**src/rtl/alu_pkg.sv**
```systemverilog
// Shared definitions for the execute/writeback sequencer and its ALU core.
// Optional feature macro: ALU_MUL_EN (enables opcode 9 = MUL).
package alu_pkg;

  // Opcodes, instr[15:12]
  localparam logic [3:0] OP_ADD = 4'd0;
  localparam logic [3:0] OP_SUB = 4'd1;
  localparam logic [3:0] OP_AND = 4'd2;
  localparam logic [3:0] OP_OR  = 4'd3;
  localparam logic [3:0] OP_XOR = 4'd4;
  localparam logic [3:0] OP_NOT = 4'd5;
  localparam logic [3:0] OP_SHL = 4'd6;
  localparam logic [3:0] OP_SHR = 4'd7;
  localparam logic [3:0] OP_LI  = 4'd8;
  localparam logic [3:0] OP_MUL = 4'd9;

  // Sequencer states
  typedef enum logic [1:0] {
    ST_IDLE,
    ST_FETCH,
    ST_EXEC,
    ST_WB
  } state_e;

  // Instruction field bit positions
  localparam int unsigned OP_HI  = 15;
  localparam int unsigned OP_LO  = 12;
  localparam int unsigned RD_HI  = 11;
  localparam int unsigned RD_LO  = 9;
  localparam int unsigned RA_HI  = 8;
  localparam int unsigned RA_LO  = 6;
  localparam int unsigned RB_HI  = 5;
  localparam int unsigned RB_LO  = 3;
  localparam int unsigned IMM_HI = 8;
  localparam int unsigned IMM_LO = 0;

  // Flag bit indices within flags[2:0] = {N, C, Z}
  localparam int unsigned FLAG_Z = 0;
  localparam int unsigned FLAG_C = 1;
  localparam int unsigned FLAG_N = 2;

endpackage

```
**src/rtl/alu_core.sv**
```systemverilog
// Purely combinational ALU: (op, a, b, imm) -> (result, {N,C,Z}, illegal).
// Optional feature macro: ALU_MUL_EN (opcode 9 = unsigned multiply, low half).
module alu_core
  import alu_pkg::*;
#(
  parameter int unsigned DATA_W = 16
) (
  input  logic [3:0]        op,
  input  logic [DATA_W-1:0] a,
  input  logic [DATA_W-1:0] b,
  input  logic [8:0]        imm,
  output logic [DATA_W-1:0] result,
  output logic [2:0]        flags,
  output logic              illegal
);

  logic [DATA_W:0] sum;
  logic [DATA_W:0] diff;
  logic [3:0]      sh;
  logic            carry;
`ifdef ALU_MUL_EN
  logic [2*DATA_W-1:0] prod;
`endif

  assign sh = b[3:0];

  // Opcode decode, result/carry selection and flag derivation
  always_comb begin
    result  = '0;
    carry   = 1'b0;
    illegal = 1'b0;
    sum     = {1'b0, a} + {1'b0, b};
    diff    = {1'b0, a} - {1'b0, b};
`ifdef ALU_MUL_EN
    prod    = a * b;
`endif
    case (op)
      OP_ADD: begin
        result = sum[DATA_W-1:0];
        carry  = sum[DATA_W];
      end
      OP_SUB: begin
        result = diff[DATA_W-1:0];
        carry  = diff[DATA_W];
      end
      OP_AND: result = a & b;
      OP_OR:  result = a | b;
      OP_XOR: result = a ^ b;
      OP_NOT: result = ~a;
      OP_SHL: result = a << sh;
      OP_SHR: result = a >> sh;
      OP_LI:  result = {{(DATA_W-9){1'b0}}, imm};
`ifdef ALU_MUL_EN
      OP_MUL: begin
        result = prod[DATA_W-1:0];
        carry  = |prod[2*DATA_W-1:DATA_W];
      end
`endif
      default: illegal = 1'b1;
    endcase
    flags         = '0;
    flags[FLAG_Z] = (result == '0);
    flags[FLAG_C] = carry;
    flags[FLAG_N] = result[DATA_W-1];
  end

endmodule

```
**src/rtl/alu_exec_unit.sv**
```systemverilog
// Single-issue fetch/execute/writeback sequencer in front of an 8x16 register file.
// One instruction per 4 cycles: IDLE -> FETCH -> EXEC -> WB -> IDLE.
// Optional feature macro: ALU_MUL_EN (passed through to alu_core).
module alu_exec_unit
  import alu_pkg::*;
#(
  parameter int unsigned DATA_W = 16,
  parameter int unsigned SEL_W  = 3
) (
  input  logic              clk,
  input  logic              rst,
  input  logic              instr_valid,
  output logic              instr_ready,
  input  logic [15:0]       instr,
  output logic [SEL_W-1:0]  a_sel,
  output logic [SEL_W-1:0]  b_sel,
  input  logic [DATA_W-1:0] a_data,
  input  logic [DATA_W-1:0] b_data,
  output logic [DATA_W-1:0] w_data,
  output logic [SEL_W-1:0]  w_sel,
  output logic              w_en,
  output logic              done,
  output logic              err,
  output logic [2:0]        flags
);

  state_e            state_q, state_d;
  logic [15:0]       instr_q, instr_d;
  logic [DATA_W-1:0] op_a_q, op_a_d, op_b_q, op_b_d;
  logic [DATA_W-1:0] w_data_q, w_data_d;
  logic [SEL_W-1:0]  a_sel_q, a_sel_d, b_sel_q, b_sel_d, w_sel_q, w_sel_d;
  logic [2:0]        flags_q, flags_d;

  logic [DATA_W-1:0] core_result;
  logic [2:0]        core_flags;
  logic              core_illegal;

  alu_core #(.DATA_W(DATA_W)) u_core (
    .op      (instr_q[OP_HI:OP_LO]),
    .a       (op_a_q),
    .b       (op_b_q),
    .imm     (instr_q[IMM_HI:IMM_LO]),
    .result  (core_result),
    .flags   (core_flags),
    .illegal (core_illegal)
  );

  // Read selects are loaded on accept so they are already valid throughout FETCH
  // and then simply hold; w_en/done/err are decoded from the current state.
  always_comb begin
    state_d     = state_q;
    instr_d     = instr_q;
    op_a_d      = op_a_q;
    op_b_d      = op_b_q;
    w_data_d    = w_data_q;
    a_sel_d     = a_sel_q;
    b_sel_d     = b_sel_q;
    w_sel_d     = w_sel_q;
    flags_d     = flags_q;
    instr_ready = 1'b0;
    w_en        = 1'b0;
    done        = 1'b0;
    err         = 1'b0;
    case (state_q)
      ST_IDLE: begin
        instr_ready = 1'b1;
        if (instr_valid) begin
          instr_d = instr;
          a_sel_d = SEL_W'(instr[RA_HI:RA_LO]);
          b_sel_d = SEL_W'(instr[RB_HI:RB_LO]);
          state_d = ST_FETCH;
        end
      end
      ST_FETCH: begin
        op_a_d  = a_data;
        op_b_d  = b_data;
        state_d = ST_EXEC;
      end
      ST_EXEC: begin
        if (core_illegal) begin
          err     = 1'b1;
          state_d = ST_IDLE;
        end else begin
          w_data_d = core_result;
          w_sel_d  = SEL_W'(instr_q[RD_HI:RD_LO]);
          flags_d  = core_flags;
          state_d  = ST_WB;
        end
      end
      ST_WB: begin
        w_en    = 1'b1;
        done    = 1'b1;
        state_d = ST_IDLE;
      end
      default: state_d = ST_IDLE;
    endcase
  end

  // State and datapath registers with synchronous reset
  always_ff @(posedge clk) begin
    if (rst) begin
      state_q  <= ST_IDLE;
      instr_q  <= '0;
      op_a_q   <= '0;
      op_b_q   <= '0;
      w_data_q <= '0;
      a_sel_q  <= '0;
      b_sel_q  <= '0;
      w_sel_q  <= '0;
      flags_q  <= '0;
    end else begin
      state_q  <= state_d;
      instr_q  <= instr_d;
      op_a_q   <= op_a_d;
      op_b_q   <= op_b_d;
      w_data_q <= w_data_d;
      a_sel_q  <= a_sel_d;
      b_sel_q  <= b_sel_d;
      w_sel_q  <= w_sel_d;
      flags_q  <= flags_d;
    end
  end

  assign a_sel  = a_sel_q;
  assign b_sel  = b_sel_q;
  assign w_data = w_data_q;
  assign w_sel  = w_sel_q;
  assign flags  = flags_q;

endmodule

```
**config.mk**
```make
export PLATFORM = asap7
export DESIGN_NAME = alu_exec_unit
export DESIGN_NICKNAME = d
export VERILOG_FILES = /design/src/rtl/alu_pkg.sv /design/src/rtl/alu_core.sv /design/src/rtl/alu_exec_unit.sv
export SDC_FILE = /design/constraint.sdc
export NUM_CORES = 1
export LEC_CHECK = 0
export BUFFER_PORTS_ARGS = -buffer_cell BUFx2_ASAP7_75t_R
export CORE_ASPECT_RATIO = 2
export CORE_MARGIN = 2
export CORE_UTILIZATION = 55
export CORNER = WC
export DETAILED_ROUTE_END_ITERATION = 12
export PLACE_DENSITY = 0.83
export SETUP_SLACK_MARGIN = 5.0
export SLEW_MARGIN = 20
export SYNTH_ARGS = -nofsm -noshare
export SYNTH_HDL_FRONTEND = slang
export SYNTH_SLANG_ARGS = --single-unit
```
**constraint.sdc**
```tcl
# times in ps, capacitances in fF
create_clock -name clk -period 740 [get_ports clk]
set_input_delay 74 -clock clk [delete_from_list [all_inputs] [get_ports clk]]
set_output_delay 74 -clock clk [all_outputs]
set_load 1 [all_outputs]
```
==> results.cfg, run 1 <==
[cells_and_area]
final_common_cell = OA211x2
stdcell_count = 1154
area_growth_syn_to_layout_pct = 4.146
final_area_um2 = 118.3
nNetsFinal = 1054
layout-drive-gt1-share_pct = 48.11
final_cell_mix = OA211x2, BUFx2, AO21x1
finalCoreUtilization_pct = 58.64
diodes = 0

[setup_path]
crit_required_ps = 820
crit_chain = INVx2, BUFx3, OA21x2, AOI211x1, AO221x1, AO221x1, OR5x1, NAND2x1, AND4x1, AND5x1, AO32x1
crit_path_start = op_b_q[1]
worst-path-buf-inv = 2
critPathSlowestCell = DFFHQNx2
cp_top_family = compound AO/OA/AOI/OAI gates
critical_path_class = reg -> reg
critical_path.startpoint_type = register
crit_fanout = 39
end_kind = register
arrival_ps = 786
r2r_start = op_b_q[1]
cpPeakStageDelay_ps = 103
worst_path_most_repeated_cell = AO221x1

[clock_network]
cts_buffers = 9
ctsLongestPathBuffers = 2
cts-root-buf = BUFx4
cts_sinks = 71
clock_latency_ps = 102
cts_tree = built
ctsHoldBuffers = 0
path_clk_slew_ps = 44
postCtsSetupBuffers = 0
htree_levels = 3
cts_resized = 0

[sta]
min_period_over_period_pct = 95.45
final_hold_viol_count = 0
max_freq_ghz = 1.416
setup_violations = 0
slew_violations = 0
maxSlewHeadroom_pct = 29.15
skew_ps = 8.799
worstMarginPinSlew_ps = 226.7
rsz0062_at_grt = no
hold_slack_ps = 15.07
fin_crit_ps = 706.4

[synthesis]
syn_area_per_cell_um2 = 0.1118
postSynthCellCount = 1016
seq_area_frac_synth_pct = 18.23
synth_area_leader_cell = DFFHQNx1
ys_warn_count = 1
synth_seq_cells = 71
async_flop_share_pct = 0
syn_area_um2 = 113.6
synthTopCellsByArea = DFFHQNx1, OA211x2, BUFx2, AO21x1, NAND2x1
syn_nets = 1069
ys_types = 45
synthFlopType = DFFHQNx1
synthDominantCellAreaShare_pct = 18.23

[global_route]
grt_pass1_vias = 8717
overflow = 0
track_usage_pct = 10.93
grt_max_degree = 53
grt_pass1_wl_mm = 4.689

[route]
drc_errors = 0
routed-wl-m4_um = 356
m2_length_um = 857
first_iter_violations = 281
first_pass_iters = 5
routed_wl_mm = 3.231
vias = 9732
drtAntennaViolNets = 0
vias_per_cell = 8.433
wl_m3_mm = 1.687
avgRoutedWirePerCell_um = 2.800

[place]
dp_hpwl_mm = 2.627
io_buffer_count = 82
placed_area_um2 = 115.6
dp_cells = 1136
place.gp.congestion = 0.6831

[run]
max-cap-violations = 0

[pwr]
power_density_nw_per_um2 = 3517
switchingPower_uw = 173.1
peakVddDrop_v = 0.001185
p_int_uw = 241.6
p_clk_share_pct = 14.9
comb_power_share_pct = 56.7
sequentialPowerShare_pct = 28.4
p_sw_share_pct = 41.59
p_leak_uw = 1.474

[floorplanning]
die_y_um = 24.32
row_count = 74
dieArea_um2 = 344.4
io_pins = 83
initial_core_util_pct = 56.30
core_region_area_um2 = 201.8
die_w_um = 14.16

[min_path]
min_from = b_data[12]
hold_path.class = in -> reg

[run_status]
outcome = complete, no violations
-- cells in the mapped netlist, types with 13 or more instances --
library cell,n
OAI21x1,16
AO22x1,13
XNOR2x2,17
OA211x2,129
INVx1,67
OR4x1,13
AND3x1,18
NOR2x1,26
OR2x2,37
DFFHQNx1,71
OA21x2,42
OR3x1,59
AND2x2,32
BUFx2,146
AO21x1,86
BUFx3,16
NAND2x1,78
MAJx2,22
-- layer usage --
metal  track usage [%]  vias to the layer above  share of wire [%]
M6             0.05458                        6              0.031
M2               18.09                     5098                 27
M4               3.291                      192                 11
M3               23.96                      856                 52
M5               7.092                        6                9.3
M1                   -                     3574                  -
M7              0.8293                        -               0.77
-- power groups by stage --
| stage | combinational (uW) | clock (uW) | sequential (uW) |
|---|---|---|---|
| floorplan | 216 | 0 | 114 |
| global placement | 229 | 0 | 121 |
| detailed placement | 231 | 0 | 122 |
| CTS | 232 | 62.1 | 118 |
| global route | 243 | 65.6 | 119 |
| finish | 236 | 62.1 | 118 |
-- path summary, 6_finish.rpt --
path / endpoint / slack (ps) / depth (start not counted)
worst max register to register: flags[0] / 34 / 11
worst min register to register: w_data[2] / 89 / 1
worst min-delay path: op_b_q[12] / 15 / 2
worst max-delay path: flags[0] / 34 / 11
-- area by class of cell --
class                   instances  area (um^2)
repair buffers                144        11.31
well taps                     148        4.316
clock inverters                 7        1.356
fillers                      1117        83.46
inverters                      73        3.324
multi-input cells             702        76.31
flip-flops and latches         71        20.76
clock buffers                   9       0.9185
-- cells by family after synthesis --
family | after synthesis | share of synthesized area (%)
AOI/OAI and AO/OA | 367 | 37.99
xor gates and xnor gates | 24 | 3.389
adders and majority gates | 24 | 2.901
buffers and inverters | 243 | 14.65
DFF | 71 | 18.23
and+or+nand+nor | 287 | 22.85
-- sequential cells by signal, summed over array words and instances (netlist names) --
name / flops
flags: 2
op_b_q: 16
state_q: 2
w_data: 16
op_a_q: 16
instr_q: 16
w_sel: 3
-- stage by stage --
step | total power (uW) | setup slack (ps) | setup TNS [ps]
2_1_floorplan | 329.5 | -21.89 | -21.89
3_3_place_gp | 350.1 | 52.15 | 0
3_5_place_dp | 352.6 | 44.40 | 0
4_1_cts | 411.5 | 40.47 | 0
5_1_grt | 426.9 | 16.22 | 0
6_report | 416.1 | 33.64 | 0
Note: power is estimated with default switching activity, not from simulation.
==> run 2: changes to the inputs <==
- CORE_UTILIZATION: 55 -> 63
- CTS_BUF_LIST: default -> BUFx2_ASAP7_75t_R BUFx4_ASAP7_75t_R BUFx8_ASAP7_75t_R
- PLACE_DENSITY: 0.83 -> 0.9
- clock period: 740 -> 840 ps (I/O delays scaled with it)
==> run 2 against run 1 <==
  * First-iteration DRC count increased by 7.8%
  * Power decreased by 13%
  * Final cell count decreased by 3.2%
  * Register-to-register slack better by 58 ps
  * Clock-buffer cell count unchanged
  * Sequential cell count did not move
  * Clock power decreased by 11%
  * Critical path type unchanged
  * Largest cell class unchanged
==> results.cfg, run 2 (synthesis gave the netlist of run 1 again) <==
[cells_and_area]
layout-drive-gt1-share_pct = 46.68
multi_input_area_um2 = 76.25
final_common_cell = OA211x2
n_fill_cell = 913
final_cell_mix = OA211x2, BUFx2, AO21x1
final_area_um2 = 115.7
regArea_um2 = 20.76
diodes = 0
nNetsFinal = 1027
finalCoreUtilization_pct = 66.08
area_growth_syn_to_layout_pct = 1.822

[clock_network]
cts-root-buf = BUFx4
cts_resized = 0
postCtsSetupBuffers = 0
path_clk_slew_ps = 42
cts_sinks = 71
cts_buffers = 9
htree_levels = 3
ctsHoldBuffers = 0
clock_latency_ps = 100
cts_tree = built
ctsLongestPathBuffers = 2

[setup_path]
end_kind = register
crit_chain = INVx1, FAx1, MAJx2, OA221x2, OR2x2, OA21x2, OR5x1, NAND2x1, AND4x1, AND5x1, AO32x1
r2r_start = op_a_q[1]
crit_fanout = 10
cp_top_family = simple AND/OR/NAND/NOR gates
reg2reg_depth = 11
critical_path_class = reg -> reg
cpPeakStageDelay_ps = 131
r2r_end = flags[0]
reg2reg_slack_ps = 91
worst-path-buf-inv = 1
critical_path.startpoint_type = register
crit_required_ps = 918
arrival_ps = 827
critPathSlowestCell = DFFHQNx1

[sta]
finalSetupTns_ps = 0
min_period_over_period_pct = 89.13
fin_crit_ps = 748.7
worstMarginPinSlew_ps = 228.9
setup_violations = 0
slew_violations = 0
rsz0062_at_grt = no
maxSlewHeadroom_pct = 28.47
skew_ps = 8.385
fin_ws_ps = 91.28
hold_slack_ps = 20.47
max_freq_ghz = 1.336
final_hold_viol_count = 0

[floorplanning]
die_y_um = 22.99
core_region_area_um2 = 175.0
initial_core_util_pct = 64.89
io_pins = 83
dieArea_um2 = 310.2
die_w_um = 13.49
row_count = 69

[route]
vias_per_cell = 8.807
avgRoutedWirePerCell_um = 2.788
first_iter_violations = 303
vias = 9837
first_pass_iters = 4
drc_errors = 0
drtAntennaViolNets = 0
routed_wl_mm = 3.114

[global_route]
overflow = 0
grt_pass1_wl_mm = 4.602
track_usage_pct = 11.63
grt_max_degree = 53
grt_pass1_vias = 8752

[min_path]
whs_path_depth = 2
min_from = rst
whs_endpoint = state_q[1]
hold_path.class = in -> reg

[pwr]
peakVddDrop_v = 0.001198
power_density_nw_per_um2 = 3134
p_leak_uw = 1.425

[place]
io_buffer_count = 82
place.gp.congestion = 0.7197
dp_hpwl_mm = 2.479
place_ws_ps = 101.0
placed_area_um2 = 113.0

[run_status]
outcome = complete, no violations

[run]
max-cap-violations = 0
run 2: cell count changes in the layout (fill, tap and decap cells not counted), sizes merged:
cell / before / now
BUF: 153 / 126
run 2: final cells by class:
cell class                 instances  share of cell area, %
clock buffer                       9                 0.7942
inverter                          73                  2.874
clock inverter                     7                  1.172
sequential                        71                  17.95
timing repair buffer             117                  7.803
multi-input combinational        702                  65.93
tap                              138                  3.479
run 2: worst reg2reg max path: stages, from the launching register on:
cell and delay (ps):
DFFHQNx1 131, INVx1 76, FAx1 59, MAJx2 61, OA221x2 52, OR2x2 45, OA21x2 39, OR5x1 86
NAND2x1 35, AND4x1 49, AND5x1 61, AO32x1 37
run 2: worst max-delay path by stage:
stage	end	start	slack [ps]	cells past startpoint
2_1_floorplan	flags[0]	op_b_q[0]	15	16
3_3_place_gp	flags[0]	op_a_q[1]	113	11
3_5_place_dp	flags[0]	op_a_q[1]	101	11
4_1_cts	flags[0]	op_a_q[1]	96	11
5_1_grt	flags[0]	op_a_q[1]	77	11
6_report	flags[0]	op_a_q[1]	91	11
run 2: routing by layer:
metal | global-route usage (%) | vias up | routed length (um)
M7 | 0.7531 | - | 27
M6 | 0 | 8 | 4
M5 | 7.844 | 10 | 316
M4 | 3.349 | 232 | 384
M3 | 24.73 | 1002 | 1575
M2 | 20.06 | 5064 | 807
M1 | - | 3521 | -
run 2: metrics by stage:
stage / instances / power (uW)
after floorplan: 1016 / 289.5
after global placement: 1097 / 303.2
after detailed placement: 1099 / 305.6
after CTS: 1115 / 358.0
after global routing: 1117 / 371.6
final: 1117 / 362.5
run 2: power by group:
group	total [uW]	switching, uW	internal [uW]
registers	106	13.5	92.3
clock network	55.1	35.2	19.9
logic	201	103	97.6
==> run 3: changes to the inputs <==
- BUFFER_PORTS_ARGS: -buffer_cell BUFx2_ASAP7_75t_R -> -buffer_cell BUFx4_ASAP7_75t_R
- CAP_MARGIN: default -> 10
==> run 3 against run 2 <==
  * Combinational power up 2%
  * Worst hold slack got worse by 9.0 ps
  * Non-clock buffer count is the same
  * Maximum frequency fell by 0.38%
  * Clock-buffer cell count did not move
  * Sequential share of layout area decreased by 0.35 points
  * First-iteration DRC count down 9.2%
  * Global-route usage is 0.22 points higher
  * Largest power group unchanged
  * Highest routed layer unchanged
==> results.cfg, run 3 (synthesis gave the netlist of run 1 again) <==
[run_status]
outcome = complete, no violations

[global_route]
track_usage_pct = 11.85
grt_pass1_vias = 8677
grt_max_degree = 53
grt_pass1_wl_mm = 4.650
overflow = 0

[route]
drtAntennaViolNets = 0
avgRoutedWirePerCell_um = 2.822
vias_per_cell = 8.743
first_pass_iters = 4
routed_wl_mm = 3.152
drc_errors = 0
first_iter_violations = 275
vias = 9766

[clock_network]
ctsLongestPathBuffers = 2
path_clk_slew_ps = 44
ctsHoldBuffers = 0
htree_levels = 3
cts-root-buf = BUFx4
clock_latency_ps = 101
cts_tree = built
cts_resized = 0
cts_sinks = 71
cts_buffers = 9
postCtsSetupBuffers = 0

[cells_and_area]
multi_input_area_um2 = 76.25
nNetsFinal = 1027
area_growth_syn_to_layout_pct = 3.851
diodes = 0
final_common_cell = OA211x2
final_cell_mix = OA211x2, BUFx4, AO21x1
layout-drive-gt1-share_pct = 46.68
regArea_um2 = 20.76
finalCoreUtilization_pct = 67.39
n_fill_cell = 936

[pwr]
switchingPower_uw = 152.6
power_density_nw_per_um2 = 3116
sequentialPowerShare_pct = 28.8
p_clk_share_pct = 15.2
p_int_uw = 213.5
comb_power_share_pct = 55.9
p_sw_share_pct = 41.51
peakVddDrop_v = 0.001113
p_leak_uw = 1.504

[sta]
max_freq_ghz = 1.331
slew_violations = 0
fin_crit_ps = 751.6
skew_ps = 9.052
finalSetupTns_ps = 0
fin_ws_ps = 88.41
min_period_over_period_pct = 89.48
final_hold_viol_count = 0
setup_violations = 0
maxSlewHeadroom_pct = 23.31
rsz0062_at_grt = no
worstMarginPinSlew_ps = 245.4

[setup_path]
crit_fanout = 10
critical_path.startpoint_type = register
crit_required_ps = 921
end_kind = register
critical_path_class = reg -> reg
arrival_ps = 832

[floorplanning]
die_w_um = 13.49
io_pins = 83
dieArea_um2 = 310.2
core_region_area_um2 = 175.0
row_count = 69
initial_core_util_pct = 64.89
die_y_um = 22.99

[place]
dp_hpwl_mm = 2.499
io_buffer_count = 82
place_ws_ps = 98.71
place.gp.congestion = 0.7030

[min_path]
hold_path.class = in -> reg

[run]
max-cap-violations = 0
==> run 3: layout make-up <==
class | count | area share, %
multi-input combinational | 702 | 64.64
sequential | 71 | 17.60
timing repair buffer | 117 | 9.554
tap | 138 | 3.411
inverter | 73 | 2.818
clock inverter | 7 | 1.199
clock buffer | 9 | 0.7786
==> run 3: worst max-delay path, stage by stage (launching register included) <==
cell and delay, ps:
DFFHQNx1 134, INVx1 80, FAx1 58, MAJx2 60, OA221x2 53, OR2x2 45, OA21x2 38, OR5x1 84
NAND2x1 33, AND4x1 47, AND5x1 60, AO32x1 36
==> run 3: path summary, 6_finish.rpt <==
path,from,cells past startpoint,end,slack [ps]
max reg2reg,op_a_q[1],11,flags[0],88
min,rst,2,state_q[1],11
max,op_a_q[1],11,flags[0],88
min reg2reg,w_data[2],1,w_data[2],87
==> run 3: power groups by stage <==
| stage | clock (uW) | sequential (uW) | combinational [uW] |
|---|---|---|---|
| after floorplan | 0 | 100 | 189 |
| final | 55.9 | 106 | 206 |
| after CTS | 55.3 | 106 | 201 |
| after detailed placement | 0 | 109 | 201 |
| after global placement | 0 | 109 | 198 |
| after global routing | 58.7 | 106 | 211 |
==> run 3: routing by layer <==
metal,routed length [um],up-vias,GRT usage [%]
M6,4,18,0.1014
M2,792,5057,20.38
M1,-,3520,-
M7,52,-,1.685
M5,284,19,7.084
M3,1594,970,25.08
M4,423,182,3.836
==> run 3: per-stage QoR <==
stage	total power (uW)	cell area [um^2]	hold WS [ps]	cells
3_3_place_gp	307.1	115.0	86.73	1097
2_1_floorplan	289.5	113.6	82.56	1016
3_5_place_dp	309.7	115.3	86.58	1099
5_1_grt	376.5	118.0	8.956	1117
4_1_cts	362.3	117.6	12.30	1115
6_report	367.5	118.0	11.43	1117
